===== src/rtl/dmem_line_buffer_if.sv =====
// Bundles the memory-stage request/response signals and the line-wide
// Wishbone classic signals of the downstream memory port.
//   dmem_*  : 16-bit request side (address, store data, strobe/cycle, write,
//             byte enables) and 128-bit line response with one-cycle resp.
//   mem_*   : 128-bit downstream bus (cyc/stb/we, line address, write data,
//             byte lanes, read line, ack).
// modport slave  : the line buffer.
// modport master : the agent that issues requests and answers the
//                  downstream bus. In a real system that is two blocks.
interface dmem_line_buffer_if;
  logic [15:0]  dmem_address;
  logic [15:0]  dmem_wdata;
  logic         dmem_action_stb;
  logic         dmem_action_cyc;
  logic         dmem_write;
  logic [1:0]   dmem_byte_enable;
  logic [127:0] dmem_rdata;
  logic         dmem_resp;

  logic [11:0]  mem_address;
  logic         mem_cyc;
  logic         mem_stb;
  logic         mem_we;
  logic [127:0] mem_wdata;
  logic [15:0]  mem_byte_sel;
  logic [127:0] mem_rdata;
  logic         mem_ack;

  modport slave (
    input  dmem_address, dmem_wdata, dmem_action_stb, dmem_action_cyc, dmem_write,
    input  dmem_byte_enable, mem_rdata, mem_ack,
    output dmem_rdata, dmem_resp, mem_address, mem_cyc, mem_stb, mem_we, mem_wdata,
    output mem_byte_sel
  );

  modport master (
    output dmem_address, dmem_wdata, dmem_action_stb, dmem_action_cyc, dmem_write,
    output dmem_byte_enable, mem_rdata, mem_ack,
    input  dmem_rdata, dmem_resp, mem_address, mem_cyc, mem_stb, mem_we, mem_wdata,
    input  mem_byte_sel
  );
endinterface


===== src/rtl/dmem_line_buffer.sv =====
// Data-memory front end: single 128-bit read line buffer, write-through,
// no write allocate. Loads that hit the buffered line answer in one cycle;
// misses fill the line from the downstream Wishbone classic port; stores
// always go downstream and update the buffered line when it holds them.
// Ports:
//   clk  : clock
//   rst  : synchronous active-high reset
//   bus  : dmem_line_buffer_if.slave (request side and downstream bus)
module dmem_line_buffer (
  input logic               clk,
  input logic               rst,
  dmem_line_buffer_if.slave bus
);

  typedef enum logic [1:0] {StIdle, StFill, StWrite, StResp} state_e;

  state_e       state_q, state_d;
  logic         valid_q, valid_d;
  logic [11:0]  tag_q, tag_d;
  logic [127:0] line_q, line_d;
  logic [15:0]  req_addr_q, req_addr_d;
  logic [15:0]  req_wdata_q, req_wdata_d;
  logic [1:0]   req_be_q, req_be_d;
  logic         req_we_q, req_we_d;

  logic         req_present;
  logic         hit_in;
  logic         hit_req;
  logic [15:0]  byte_sel;
  logic [127:0] wdata_rep;

  assign req_present = bus.dmem_action_stb & bus.dmem_action_cyc;
  // Hit against the live request (for acceptance) and the latched one (for store merge).
  assign hit_in      = valid_q & (tag_q == bus.dmem_address[15:4]);
  assign hit_req     = valid_q & (tag_q == req_addr_q[15:4]);
  assign byte_sel    = 16'(req_be_q) << {req_addr_q[3:1], 1'b0};
  assign wdata_rep   = {8{req_wdata_q}};

  // State register
  always_ff @(posedge clk) begin
    if (rst) begin
      state_q <= StIdle;
    end else begin
      state_q <= state_d;
    end
  end

  // Buffer and request registers
  always_ff @(posedge clk) begin
    if (rst) begin
      valid_q     <= 1'b0;
      tag_q       <= '0;
      line_q      <= '0;
      req_addr_q  <= '0;
      req_wdata_q <= '0;
      req_be_q    <= '0;
      req_we_q    <= 1'b0;
    end else begin
      valid_q     <= valid_d;
      tag_q       <= tag_d;
      line_q      <= line_d;
      req_addr_q  <= req_addr_d;
      req_wdata_q <= req_wdata_d;
      req_be_q    <= req_be_d;
      req_we_q    <= req_we_d;
    end
  end

  // Next state
  always_comb begin
    state_d = state_q;
    unique case (state_q)
      StIdle: begin
        if (req_present) begin
          if (bus.dmem_write) begin
            // An empty byte mask completes without touching the bus.
            state_d = (bus.dmem_byte_enable == 2'b00) ? StResp : StWrite;
          end else begin
            state_d = hit_in ? StResp : StFill;
          end
        end
      end
      StFill:  if (bus.mem_ack) state_d = StResp;
      StWrite: if (bus.mem_ack) state_d = StResp;
      StResp:  state_d = StIdle;
      default: state_d = StIdle;
    endcase
  end

  // Datapath next state
  always_comb begin
    valid_d     = valid_q;
    tag_d       = tag_q;
    line_d      = line_q;
    req_addr_d  = req_addr_q;
    req_wdata_d = req_wdata_q;
    req_be_d    = req_be_q;
    req_we_d    = req_we_q;
    unique case (state_q)
      StIdle: begin
        if (req_present) begin
          req_addr_d  = bus.dmem_address;
          req_wdata_d = bus.dmem_wdata;
          req_be_d    = bus.dmem_byte_enable;
          req_we_d    = bus.dmem_write;
        end
      end
      StFill: begin
        if (bus.mem_ack) begin
          line_d  = bus.mem_rdata;
          tag_d   = req_addr_q[15:4];
          valid_d = 1'b1;
        end
      end
      StWrite: begin
        // Write-through: merge into the buffered line only when it holds the target.
        if (bus.mem_ack && hit_req) begin
          for (int i = 0; i < 16; i++) begin
            if (byte_sel[i]) line_d[i*8 +: 8] = wdata_rep[i*8 +: 8];
          end
        end
      end
      default: ;
    endcase
  end

  // Outputs
  always_comb begin
    bus.mem_cyc      = (state_q == StFill) || (state_q == StWrite);
    bus.mem_stb      = (state_q == StFill) || (state_q == StWrite);
    bus.mem_we       = (state_q == StWrite);
    bus.dmem_resp    = (state_q == StResp);
    bus.mem_address  = req_addr_q[15:4];
    bus.mem_byte_sel = byte_sel;
    bus.mem_wdata    = wdata_rep;
    bus.dmem_rdata   = line_q;
  end

endmodule


===== src/flat_wrapper.sv =====
// flat-port wrapper written by rule: the top's interface ports become plain ports
module dmem_line_buffer_flat 
  (clk, rst, bus_dmem_address, bus_dmem_wdata, bus_dmem_action_stb, bus_dmem_action_cyc, bus_dmem_write, bus_dmem_byte_enable, bus_mem_rdata, bus_mem_ack, bus_dmem_rdata, bus_dmem_resp, bus_mem_address, bus_mem_cyc, bus_mem_stb, bus_mem_we, bus_mem_wdata, bus_mem_byte_sel);
  dmem_line_buffer_if bus_i ();
  input logic clk;
  input logic rst;
  input wire logic [$bits(bus_i.dmem_address)-1:0] bus_dmem_address;
  input wire logic [$bits(bus_i.dmem_wdata)-1:0] bus_dmem_wdata;
  input wire logic [$bits(bus_i.dmem_action_stb)-1:0] bus_dmem_action_stb;
  input wire logic [$bits(bus_i.dmem_action_cyc)-1:0] bus_dmem_action_cyc;
  input wire logic [$bits(bus_i.dmem_write)-1:0] bus_dmem_write;
  input wire logic [$bits(bus_i.dmem_byte_enable)-1:0] bus_dmem_byte_enable;
  input wire logic [$bits(bus_i.mem_rdata)-1:0] bus_mem_rdata;
  input wire logic [$bits(bus_i.mem_ack)-1:0] bus_mem_ack;
  output wire logic [$bits(bus_i.dmem_rdata)-1:0] bus_dmem_rdata;
  output wire logic [$bits(bus_i.dmem_resp)-1:0] bus_dmem_resp;
  output wire logic [$bits(bus_i.mem_address)-1:0] bus_mem_address;
  output wire logic [$bits(bus_i.mem_cyc)-1:0] bus_mem_cyc;
  output wire logic [$bits(bus_i.mem_stb)-1:0] bus_mem_stb;
  output wire logic [$bits(bus_i.mem_we)-1:0] bus_mem_we;
  output wire logic [$bits(bus_i.mem_wdata)-1:0] bus_mem_wdata;
  output wire logic [$bits(bus_i.mem_byte_sel)-1:0] bus_mem_byte_sel;
  assign bus_i.dmem_address = bus_dmem_address;
  assign bus_i.dmem_wdata = bus_dmem_wdata;
  assign bus_i.dmem_action_stb = bus_dmem_action_stb;
  assign bus_i.dmem_action_cyc = bus_dmem_action_cyc;
  assign bus_i.dmem_write = bus_dmem_write;
  assign bus_i.dmem_byte_enable = bus_dmem_byte_enable;
  assign bus_i.mem_rdata = bus_mem_rdata;
  assign bus_i.mem_ack = bus_mem_ack;
  assign bus_dmem_rdata = bus_i.dmem_rdata;
  assign bus_dmem_resp = bus_i.dmem_resp;
  assign bus_mem_address = bus_i.mem_address;
  assign bus_mem_cyc = bus_i.mem_cyc;
  assign bus_mem_stb = bus_i.mem_stb;
  assign bus_mem_we = bus_i.mem_we;
  assign bus_mem_wdata = bus_i.mem_wdata;
  assign bus_mem_byte_sel = bus_i.mem_byte_sel;
  dmem_line_buffer u_core (.clk(clk), .rst(rst), .bus(bus_i));
endmodule

===== config.mk =====
export PLATFORM = asap7
export DESIGN_NAME = dmem_line_buffer_flat
export DESIGN_NICKNAME = d
export VERILOG_FILES = /design/src/rtl/dmem_line_buffer_if.sv /design/src/rtl/dmem_line_buffer.sv /design/src/flat_wrapper.sv
export SDC_FILE = /design/constraint.sdc
export NUM_CORES = 1
export LEC_CHECK = 0
export BUFFER_PORTS_ARGS = -buffer_cell BUFx2_ASAP7_75t_R
export CORE_MARGIN = 2
export CORE_UTILIZATION = 54
export CORNER = BC
export CTS_BUF_LIST = BUFx16f_ASAP7_75t_R
export DETAILED_ROUTE_END_ITERATION = 10
export PLACE_DENSITY = 0.87
export REMOVE_ABC_BUFFERS = 1
export SKIP_CTS_REPAIR_TIMING = 1
export SLEW_MARGIN = 20
export SYNTH_ARGS = -nofsm -noshare
export SYNTH_HDL_FRONTEND = slang
export SYNTH_SLANG_ARGS = --single-unit

===== constraint.sdc =====
# times in ps, capacitances in fF
create_clock -name clk -period 842 [get_ports clk]
set_clock_uncertainty 20 [all_clocks]
set_input_delay 252.6 -clock clk [delete_from_list [all_inputs] [get_ports clk]]
set_output_delay 252.6 -clock clk [all_outputs]
set_load 10 [all_outputs]

==> metrics, run 1 <==
Place WS=277 ps; Fin. Hold Viols=0; # rows=59; Final min period=549 ps; main area contributors after synthesis=DFFHQNx1 (36%), OA211x2 (12%), BUFx2 (9.6%), NAND2x1 (9.1%), AO21x1 (8.2%); max-cap viol count=0; Mapped Area=~140 um^2; RSZ-0062 raised after global routing=no; Area growth syn-to-layout=20.2%; crit-path max FO=36; Die ar.=410 um^2; Final nets=between 1500 and 2000; Syn Area/Cell=between 0.1 and 0.15 um^2; cts bufs inserted=17; Worst R2R Path Depth=8; Initial Utilization=55.4%; CTS Sinks=approximately 180; reg-to-reg startpoint=u_core.state_q[0]; Inst Count DP=1571; fin crit share=around two thirds; post-DP HPWL=3.30 mm; f_max=1.82 GHz; antenna viol nets, final=0; clock latency on the worst-skew pair=51 ps; register area share after synthesis=36.0%; Min-Delay Path Class=reg2reg; reg2reg setup slack=391 ps; 1st-pass router iterations=4; Required @ worst endpoint=569 ps; drt initial violations=between 200 and 300; WHS=around 21 ps; Static Leak=107 nW; All-Layer GR Usage=around an eighth; critical path class=reg2out; Yosys cell types=32; grt ovf=0; routed len/inst=2.68 um; clk root buf=BUFx16f; Worst Hold Endpoint=u_core.valid_q; synthesized flop and latch total=176; Worst Setup End Kind=output port; clock slew seen by the registers of the worst setup and hold paths=11 ps; Layout Cells excl Fill=1603; cells after synthesis=around 1200; H-tree depth=4; outcome=completed; Die Wd=20.2 um; area leader, netlist=DFFHQNx1; CP arrival=276 ps; Max IR drop VDD=between 3 and 4 mV; die extent in y=20.2 um; first-pass GRT wire length=6.24 mm; worst slew pin tran=between 200 and 250 ps; CTS max path bufs=2; Vias/cell=7.37; Setup violations, final=0; routed vias=about 12000; number of synthesis warnings=1; global-route layer with the greatest usage=M2; max_slew headroom=22.4%; pwr dens=between 7000 and 8000 nW/um^2; I/O pins=between 400 and 500; CORE AREA=around 260 um^2; max-slew violation count=0; share of post-route cells with drive strength above 1=49.1%; largest net degree at the start of global routing=130; final setup TNS=0 ps; R2R Path End=u_core.bus.dmem_rdata[64]; M3 Use GR=21.9%; Hold Crit Depth=1; GP Congestion=0.574; TritonCTS clock tree=built; GR Layer Usage M4=6.70%; vias in the first global route=10737; Final WS setup=293 ps; Synth top area share=36.0%; WL final=4.29 mm; Residual DRC=0; # diodes=0; port bufs=~450; hold path start=u_core.valid_q; CP Launch Type=flip-flop; M2 Use GR=24.1%
==> final cells by class <==
class / count / area [um^2]
Multi-Input combinational cell: 648 / 66.6
Tap cell: 118 / 3.44
Clock inverter: 15 / 3.11
Clock buffer: 17 / 5.45
Timing Repair Buffer: 459 / 33.7
Fill cell: 1380 / 86.1
Sequential cell: 176 / 51.3
Inverter: 170 / 7.48
==> synthesized netlist by cell type <==
master and count:
XOR2x2 12, NAND3x1 1, XNOR2x2 9, OR4x2 1, OA31x2 8, XOR2x1 1, AND3x1 27, OA211x2 142
AND4x1 31, AO221x2 11, DFFHQNx1 176, OAI22x1 1, BUFx3 17, OAI21x1 4, BUFx2 187, AO21x2 30
NAND2x1 148, AOI211x1 1, BUFx6f 14, OA21x2 6, OR5x1 14, INVx3 1, NOR2x1 38, OR4x1 4
INVx1 169, AO21x1 133, OR3x1 3, AOI21x1 6, OR2x2 3, AND2x2 11, AO221x1 2, AND4x2 1
==> cells in the final DEF (no fill, tap or decap), types with 3 or more instances in the layout <==
| cell type | synthesis | routed |
|---|---|---|
| OR4x1 | 4 | 4 |
| XOR2x2 | 12 | 12 |
| OAI21x1 | 4 | 4 |
| OA31x2 | 8 | 8 |
| AO221x2 | 11 | 11 |
| NAND2x1 | 148 | 147 |
| INVx2 | 0 | 3 |
| INVx1 | 169 | 168 |
| AOI21x1 | 6 | 6 |
| NOR2x1 | 38 | 38 |
| BUFx16f | 0 | 17 |
| BUFx2 | 187 | 454 |
| XNOR2x2 | 9 | 9 |
| AO21x1 | 133 | 133 |
| OR2x2 | 3 | 3 |
| OR3x1 | 3 | 3 |
| AND4x1 | 31 | 31 |
| BUFx3 | 17 | 3 |
| CKINVDCx5p33 | 0 | 3 |
| DFFHQNx1 | 176 | 176 |
| AO21x2 | 30 | 30 |
| OA21x2 | 6 | 6 |
| AND3x1 | 27 | 27 |
| OA211x2 | 142 | 142 |
| AND2x2 | 11 | 11 |
| OR5x1 | 14 | 14 |
==> where the power goes <==
part	internal, mW	switching (mW)	total, mW	leakage, nW
clock network	0.200	0.162	0.362	6.97
registers	0.377	0.0321	0.409	28.7
logic	0.161	0.316	0.477	71.3
total	0.738	0.510	1.25	107
==> worst max path at each step <==
stage                                 start                         to  slack [ps]  cells past startpoint
after floorplan           u_core.state_q[1]                 bus_mem_we          78                      3
after detailed placement        bus_mem_ack  u_core.bus.dmem_rdata[65]         277                      8
after CTS                 u_core.state_q[1]                 bus_mem_we         291                      4
after global placement          bus_mem_ack  u_core.bus.dmem_rdata[73]         262                      7
after global routing      u_core.state_q[1]                 bus_mem_we         277                      4
final                     u_core.state_q[1]                 bus_mem_we         293                      4
==> per-stage QoR <==
step                area [um^2]  total power [mW]  utilization, %
finish                      171              1.25            66.5
global route                171              1.28            66.5
CTS                         171              1.25            66.5
detailed placement          163             0.895            63.2
global placement            162             0.891            63.1
floorplan                   125             0.792               -
==> registers in the layout (all words and copies together) (netlist names) <==
name and cells:
u_core.bus.dmem_rdata 128, u_core.req_addr_q 15, u_core.req_be_q 2, u_core.req_wdata_q 16, u_core.state_q 2, u_core.tag_q 12
u_core.valid_q 1
==> cells by family after synthesis <==
family	Yosys count	share of synthesized area [%]
AO/OA/AOI/OAI	344	26.1
buffers and inverters	388	17.3
XOR/XNOR	22	2.49
AND/OR/NAND/NOR	282	18.1
flip-flops	176	36.0
==> critical path, stage by stage, from the launching register on <==
cell and delay, ps:
DFFHQNx1 56, INVx1 90, NAND2x2 39, INVx1 9
BUFx2 26
==> per-layer routing <==
layer	wire, um	up-vias
M5	454	0
M3	1860	1064
M6	0	0
M4	647	341
M7	0	-
M1	-	4446
M2	1330	5970
No activity file was read; power rests on OpenSTA's default activity.
==> run 2: changes to the inputs <==
CORE_UTILIZATION = 50   (was 54)
PLACE_DENSITY = 0.81   (was 0.87)
clock period = 570 ps   (was 842 ps; I/O delays follow)
==> run 2 against run 1 <==
Register-to-register slack got worse by 180 ps. Hold slack got worse by 1.2 ps. Sequential power rose by 48%. Final cell count is 0.31% higher. Largest power group unchanged. Critical path depth is 4 higher. Count of clock-buffer cells in the layout grew 3. Sequential share of layout area grew 0.19 points. Non-clock buffer count is 3 higher. Routed wire length fell by 0.23%. Design area down 0.62%. Global-route usage decreased by 0.67 points.
==> metrics, run 2 (same netlist as run 1, synthesis figures left out) <==
outcome=completed; area taken by flip-flops and latches=51.3 um^2 (unchanged); share of post-route cells with drive strength above 1=49.0% (-0.10 points); slowest CP cell=OR4x2; Min-Delay Path Class=reg2reg; Critical Path, Cell by Cell=BUFx2, INVx1, OR5x1, OR4x2, AOI21x1, BUFx6f, NAND2x1, AO21x2; CTS Sinks=176 (unchanged); # diodes=0 (unchanged); max-slew violation count=0 (unchanged); Final min period=429 ps; Place WS=94.8 ps (-182 ps); fin crit share=75.3%; Hold Crit Depth=1 (unchanged); Fin. Hold Viols=0 (unchanged); Final nets=1643 (+0.18%); R2R Path End=u_core.bus.dmem_rdata[73]; Largest register FFs=128 (unchanged); Die Wd=20.9 um (+3.1%); CORE AREA=277 um^2 (+7.5%); M3 Use GR=20.5% (-1.4 points); routed vias=11788 (-0.28%); H-tree depth=4 (unchanged); Layout Cells excl Fill=1608 (+0.31%); Vias/cell=7.33 (-0.59%); f_max=2.33 GHz; post-DP HPWL=3.29 mm (-0.43%); Residual DRC=0 (unchanged); port bufs=454 (unchanged); Final WS setup=141 ps (-152 ps); Worst Setup End Kind=flip-flop; Critical path origin=bus_mem_ack; crit-path max cell delay=58 ps (-32 ps); Setup violations, final=0 (unchanged); 1st-pass router iterations=4 (unchanged); first-pass GRT wire length=6.22 mm (-0.38%); WL final=4.28 mm (-0.23%); reg2reg setup slack=215 ps (-175 ps); reg-to-reg startpoint=u_core.req_addr_q[7]; Max IR drop VDD=3.78 mV (+26%); critical path class=in2reg; pwr dens=10800 nW/um^2 (+48%); routed len/inst=2.66 um (-0.54%); clock latency on the worst-skew pair=50 ps (about the same); GR Layer Usage M4=6.69% (-0.0078 points); Required @ worst endpoint=589 ps (+20 ps); Pint=1.12 mW (+52%); worst slew pin tran=227 ps (-21.8 ps); I/O pins=456 (unchanged); RSZ-0062 raised after global routing=no; Switching Fraction=39.0% (-1.9 points); WHS=20.0 ps (-1.16 ps); clk root buf=BUFx16f; M2 Use GR=22.9% (-1.2 points); cts bufs inserted=17 (unchanged); Initial Utilization=51.5% (-3.9 points); Psw=0.717 mW (+41%); Static Leak=107 nW (+0.22%); # fillers=1511 (+9.5%); largest net degree at the start of global routing=128 (-1.5%); CP arrival=448 ps (+172 ps); most frequent cells in the layout=BUFx2 (454), DFFHQNx1 (176), INVx1 (170); Clk pwr share=28.8% (-0.2 points); vias in the first global route=10581 (-1.5%); grt ovf=0 (unchanged); GP Congestion=0.581 (+1.2%); max_slew headroom=29.2% (+6.8 points); Die ar.=436 um^2 (+6.4%); clock slew seen by the registers of the worst setup and hold paths=11 ps (about the same); total power=1.84 mW (+47%); All-Layer GR Usage=11.4% (-0.67 points); Seq pwr share=32.8% (about the same); max-cap viol count=0 (unchanged); CTS max path bufs=2 (unchanged); most common cell after layout, fill and taps aside=BUFx2; global-route layer with the greatest usage=M2; Worst Hold Endpoint=u_core.valid_q; area taken by multi-input logic gates=66.6 um^2 (unchanged); Inst Count DP=1578 (+0.45%); crit-path max FO=21 (-42%); drt initial violations=318 (+16%); Area growth syn-to-layout=19.5%; hold path start=u_core.valid_q; Logic pwr share=38.4% (+0.2 points); # rows=61 (+3.4%); CP Launch Type=primary input; Worst R2R Path Depth=7 (-1); TritonCTS clock tree=built; die extent in y=20.9 um (+3.1%); antenna viol nets, final=0 (unchanged)
run 2: final cells by class:
class,count,area share [%]
well taps,122,2.09
clock buffers,20,3.77
flip-flops and latches,176,30.2
multi-input cells,648,39.2
clock inverters,10,0.394
repair buffers,462,20.0
inverters,170,4.40
run 2: critical path, delay by kind of cell:
family	cells	cell delay (ps)
compound gates	2	78
simple gates	3	135
buf+inv	3	55
run 2: metrics by stage:
stage                     setup TNS [ps]  utilization, %  area [um^2]
after detailed placement               0            58.9          163
after global routing                   0            61.5          170
after global placement                 0            58.9          163
after floorplan                     -113               -          125
after CTS                              0            61.5          170
final                                  0            61.5          170
run 2: power groups by stage:
| stage | registers, mW | clock network, mW | logic (mW) |
|---|---|---|---|
| 2_1_floorplan | 0.616 | 0 | 0.554 |
| 3_3_place_gp | 0.616 | 0 | 0.702 |
| 3_5_place_dp | 0.617 | 0 | 0.705 |
| 4_1_cts | 0.604 | 0.532 | 0.707 |
| 5_1_grt | 0.607 | 0.546 | 0.728 |
| 6_report | 0.604 | 0.529 | 0.706 |
run 2: worst max path at each step:
stage	to	slack, ps	cells past startpoint
floorplan	bus_mem_we	-113	3
global placement	u_core.bus.dmem_rdata[76]	98	8
detailed placement	u_core.bus.dmem_rdata[73]	95	8
CTS	u_core.bus.dmem_rdata[73]	145	8
global route	u_core.bus.dmem_rdata[73]	132	8
finish	u_core.bus.dmem_rdata[73]	141	8
run 2: metal layers:
metal / vias up / wire length, um
M7: - / 0
M6: 0 / 0
M5: 2 / 437
M4: 361 / 599
M3: 1020 / 1820
M2: 5955 / 1430
M1: 4450 / -
==> run 3: changes to the inputs <==
CORE_UTILIZATION = 46   (was 50)
PLACE_DENSITY = 0.79   (was 0.81)
clock period = 350 ps   (was 570 ps; I/O delays follow)
==> run 3 against run 2 <==
Sequential share of layout area shrank 0.44 points. Clock power grew 77%. Sequential power grew 63%. Largest cell class unchanged. Largest power group unchanged. Critical path type is now reg2out.
==> metrics, run 3 (same netlist as run 1, synthesis figures left out) <==
GR Layer Usage M4=5.86% (-0.84 points); RSZ-0062 raised after global routing=no; GP Congestion=0.576 (-0.84%); CTS max path bufs=2 (unchanged); max_slew headroom=39.6% (+10 points); Area growth syn-to-layout=21.3%; Initial Utilization=47.1% (-4.4 points); port bufs=454 (unchanged); drt initial violations=283 (-11%); routed len/inst=2.73 um (+2.4%); Required @ worst endpoint=225 ps (-364 ps); CP Launch Type=flip-flop; Die ar.=466 um^2 (+7.0%); I/O pins=456 (unchanged); f_max=about 3 GHz; die extent in y=21.6 um (+3.4%); Residual DRC=0 (unchanged); share of post-route cells with drive strength above 1=49.7% (+0.71 points); Fin. Hold Viols=0 (unchanged); first-pass GRT wire length=6.38 mm (+2.5%); Final min period=337 ps; WL final=4.45 mm (+3.9%); H-tree depth=4 (unchanged); CP arrival=212 ps (-236 ps); CORE AREA=302 um^2 (+9.3%); outcome=completed; routed vias=11819 (+0.26%); largest net degree at the start of global routing=66 (-48%); Worst Setup End Kind=output port; Largest register FFs=128 (unchanged); critical path class=reg2out; clock slew seen by the registers of the worst setup and hold paths=11 ps (about the same); grt ovf=0 (unchanged); WL M4=603 um (+0.67%); Vias/cell=7.25 (-1.2%); WHS=20.6 ps (+0.537 ps); final setup TNS=0 ps (unchanged); WL M3=1.89 mm (+4.2%); Max IR drop VDD=6.35 mV (+68%); worst slew pin tran=193 ps (-33.4 ps); Setup violations, final=0 (unchanged); post-DP HPWL=3.44 mm (+4.8%); TritonCTS clock tree=built; M2 Use GR=22.6% (-0.31 points); reg2reg setup slack=43 ps (-172 ps); clock latency on the worst-skew pair=49 ps (about the same); Static Leak=110 nW (+2.4%); Die Wd=21.6 um (+3.4%); Final nets=1659 (+0.97%); 1st-pass router iterations=4 (unchanged); antenna viol nets, final=0 (unchanged); cts bufs inserted=17 (unchanged); vias in the first global route=10663 (+0.77%); max-slew violation count=0 (unchanged); M3 Use GR=19.7% (-0.78 points); most frequent cells in the layout=BUFx2 (454), DFFHQNx1 (175), INVx1 (169); clk root buf=BUFx16f; crit-path max FO=47 (+120%); # diodes=0 (unchanged); pwr dens=17800 nW/um^2 (+65%); # rows=64 (+4.9%); M2 Wirelength=1.49 mm (+4.1%); CTS Sinks=176 (unchanged); Min-Delay Path Class=reg2reg; most common cell after layout, fill and taps aside=BUFx2; global-route layer with the greatest usage=M2; max-cap viol count=0 (unchanged); All-Layer GR Usage=11.1% (-0.35 points); fin crit share=around 96%
run 3: stage by stage:
step	util (%)	instance area, um^2	std cells	power, mW	setup slack (ps)
4_1_cts	57.1	173	1631	3.09	-2.49
3_5_place_dp	54.5	165	1600	2.16	-1.36
5_1_grt	57.1	173	1631	3.14	6.19
6_report	57.1	173	1631	3.08	12.7
3_3_place_gp	54.5	165	1600	2.15	1.11
2_1_floorplan	-	125	994	1.90	-267
run 3: worst paths after layout:
check                                  startpoint                   endpoint  cells after the start
worst max-delay path            u_core.state_q[0]                bus_mem_stb                      3
worst min-delay path               u_core.valid_q             u_core.valid_q                      1
worst max register to register    u_core.tag_q[5]  u_core.bus.dmem_rdata[72]                      7
worst min register to register     u_core.valid_q             u_core.valid_q                      1
run 3: metal layers:
layer  vias to the layer above  part of all wire [%]
M1                        4483                     -
M6                           0                     0
M3                         981                    43
M2                        5998                    33
M4                         357                    14
M5                           0                    10
M7                           -                     0
run 3: layout make-up:
type	instances	area, um^2
clock inverter	9	0.933
multi-input combinational	648	66.6
timing repair buffer	478	35.5
fill	1603	130
clock buffer	22	7.06
sequential	176	51.3
inverter	170	7.48
tap	128	3.73
run 3: worst max-delay path: stages (launching register included):
cell      delay, ps
DFFHQNx1         44
BUFx3            47
XOR2x2           40
BUFx2            27
run 3: where the power goes:
group | internal (mW) | leakage, nW | switching, mW
clock | 0.585 | 7.69 | 0.352
sequential | 0.909 | 28.8 | 0.0732
combinational | 0.389 | 73.4 | 0.768
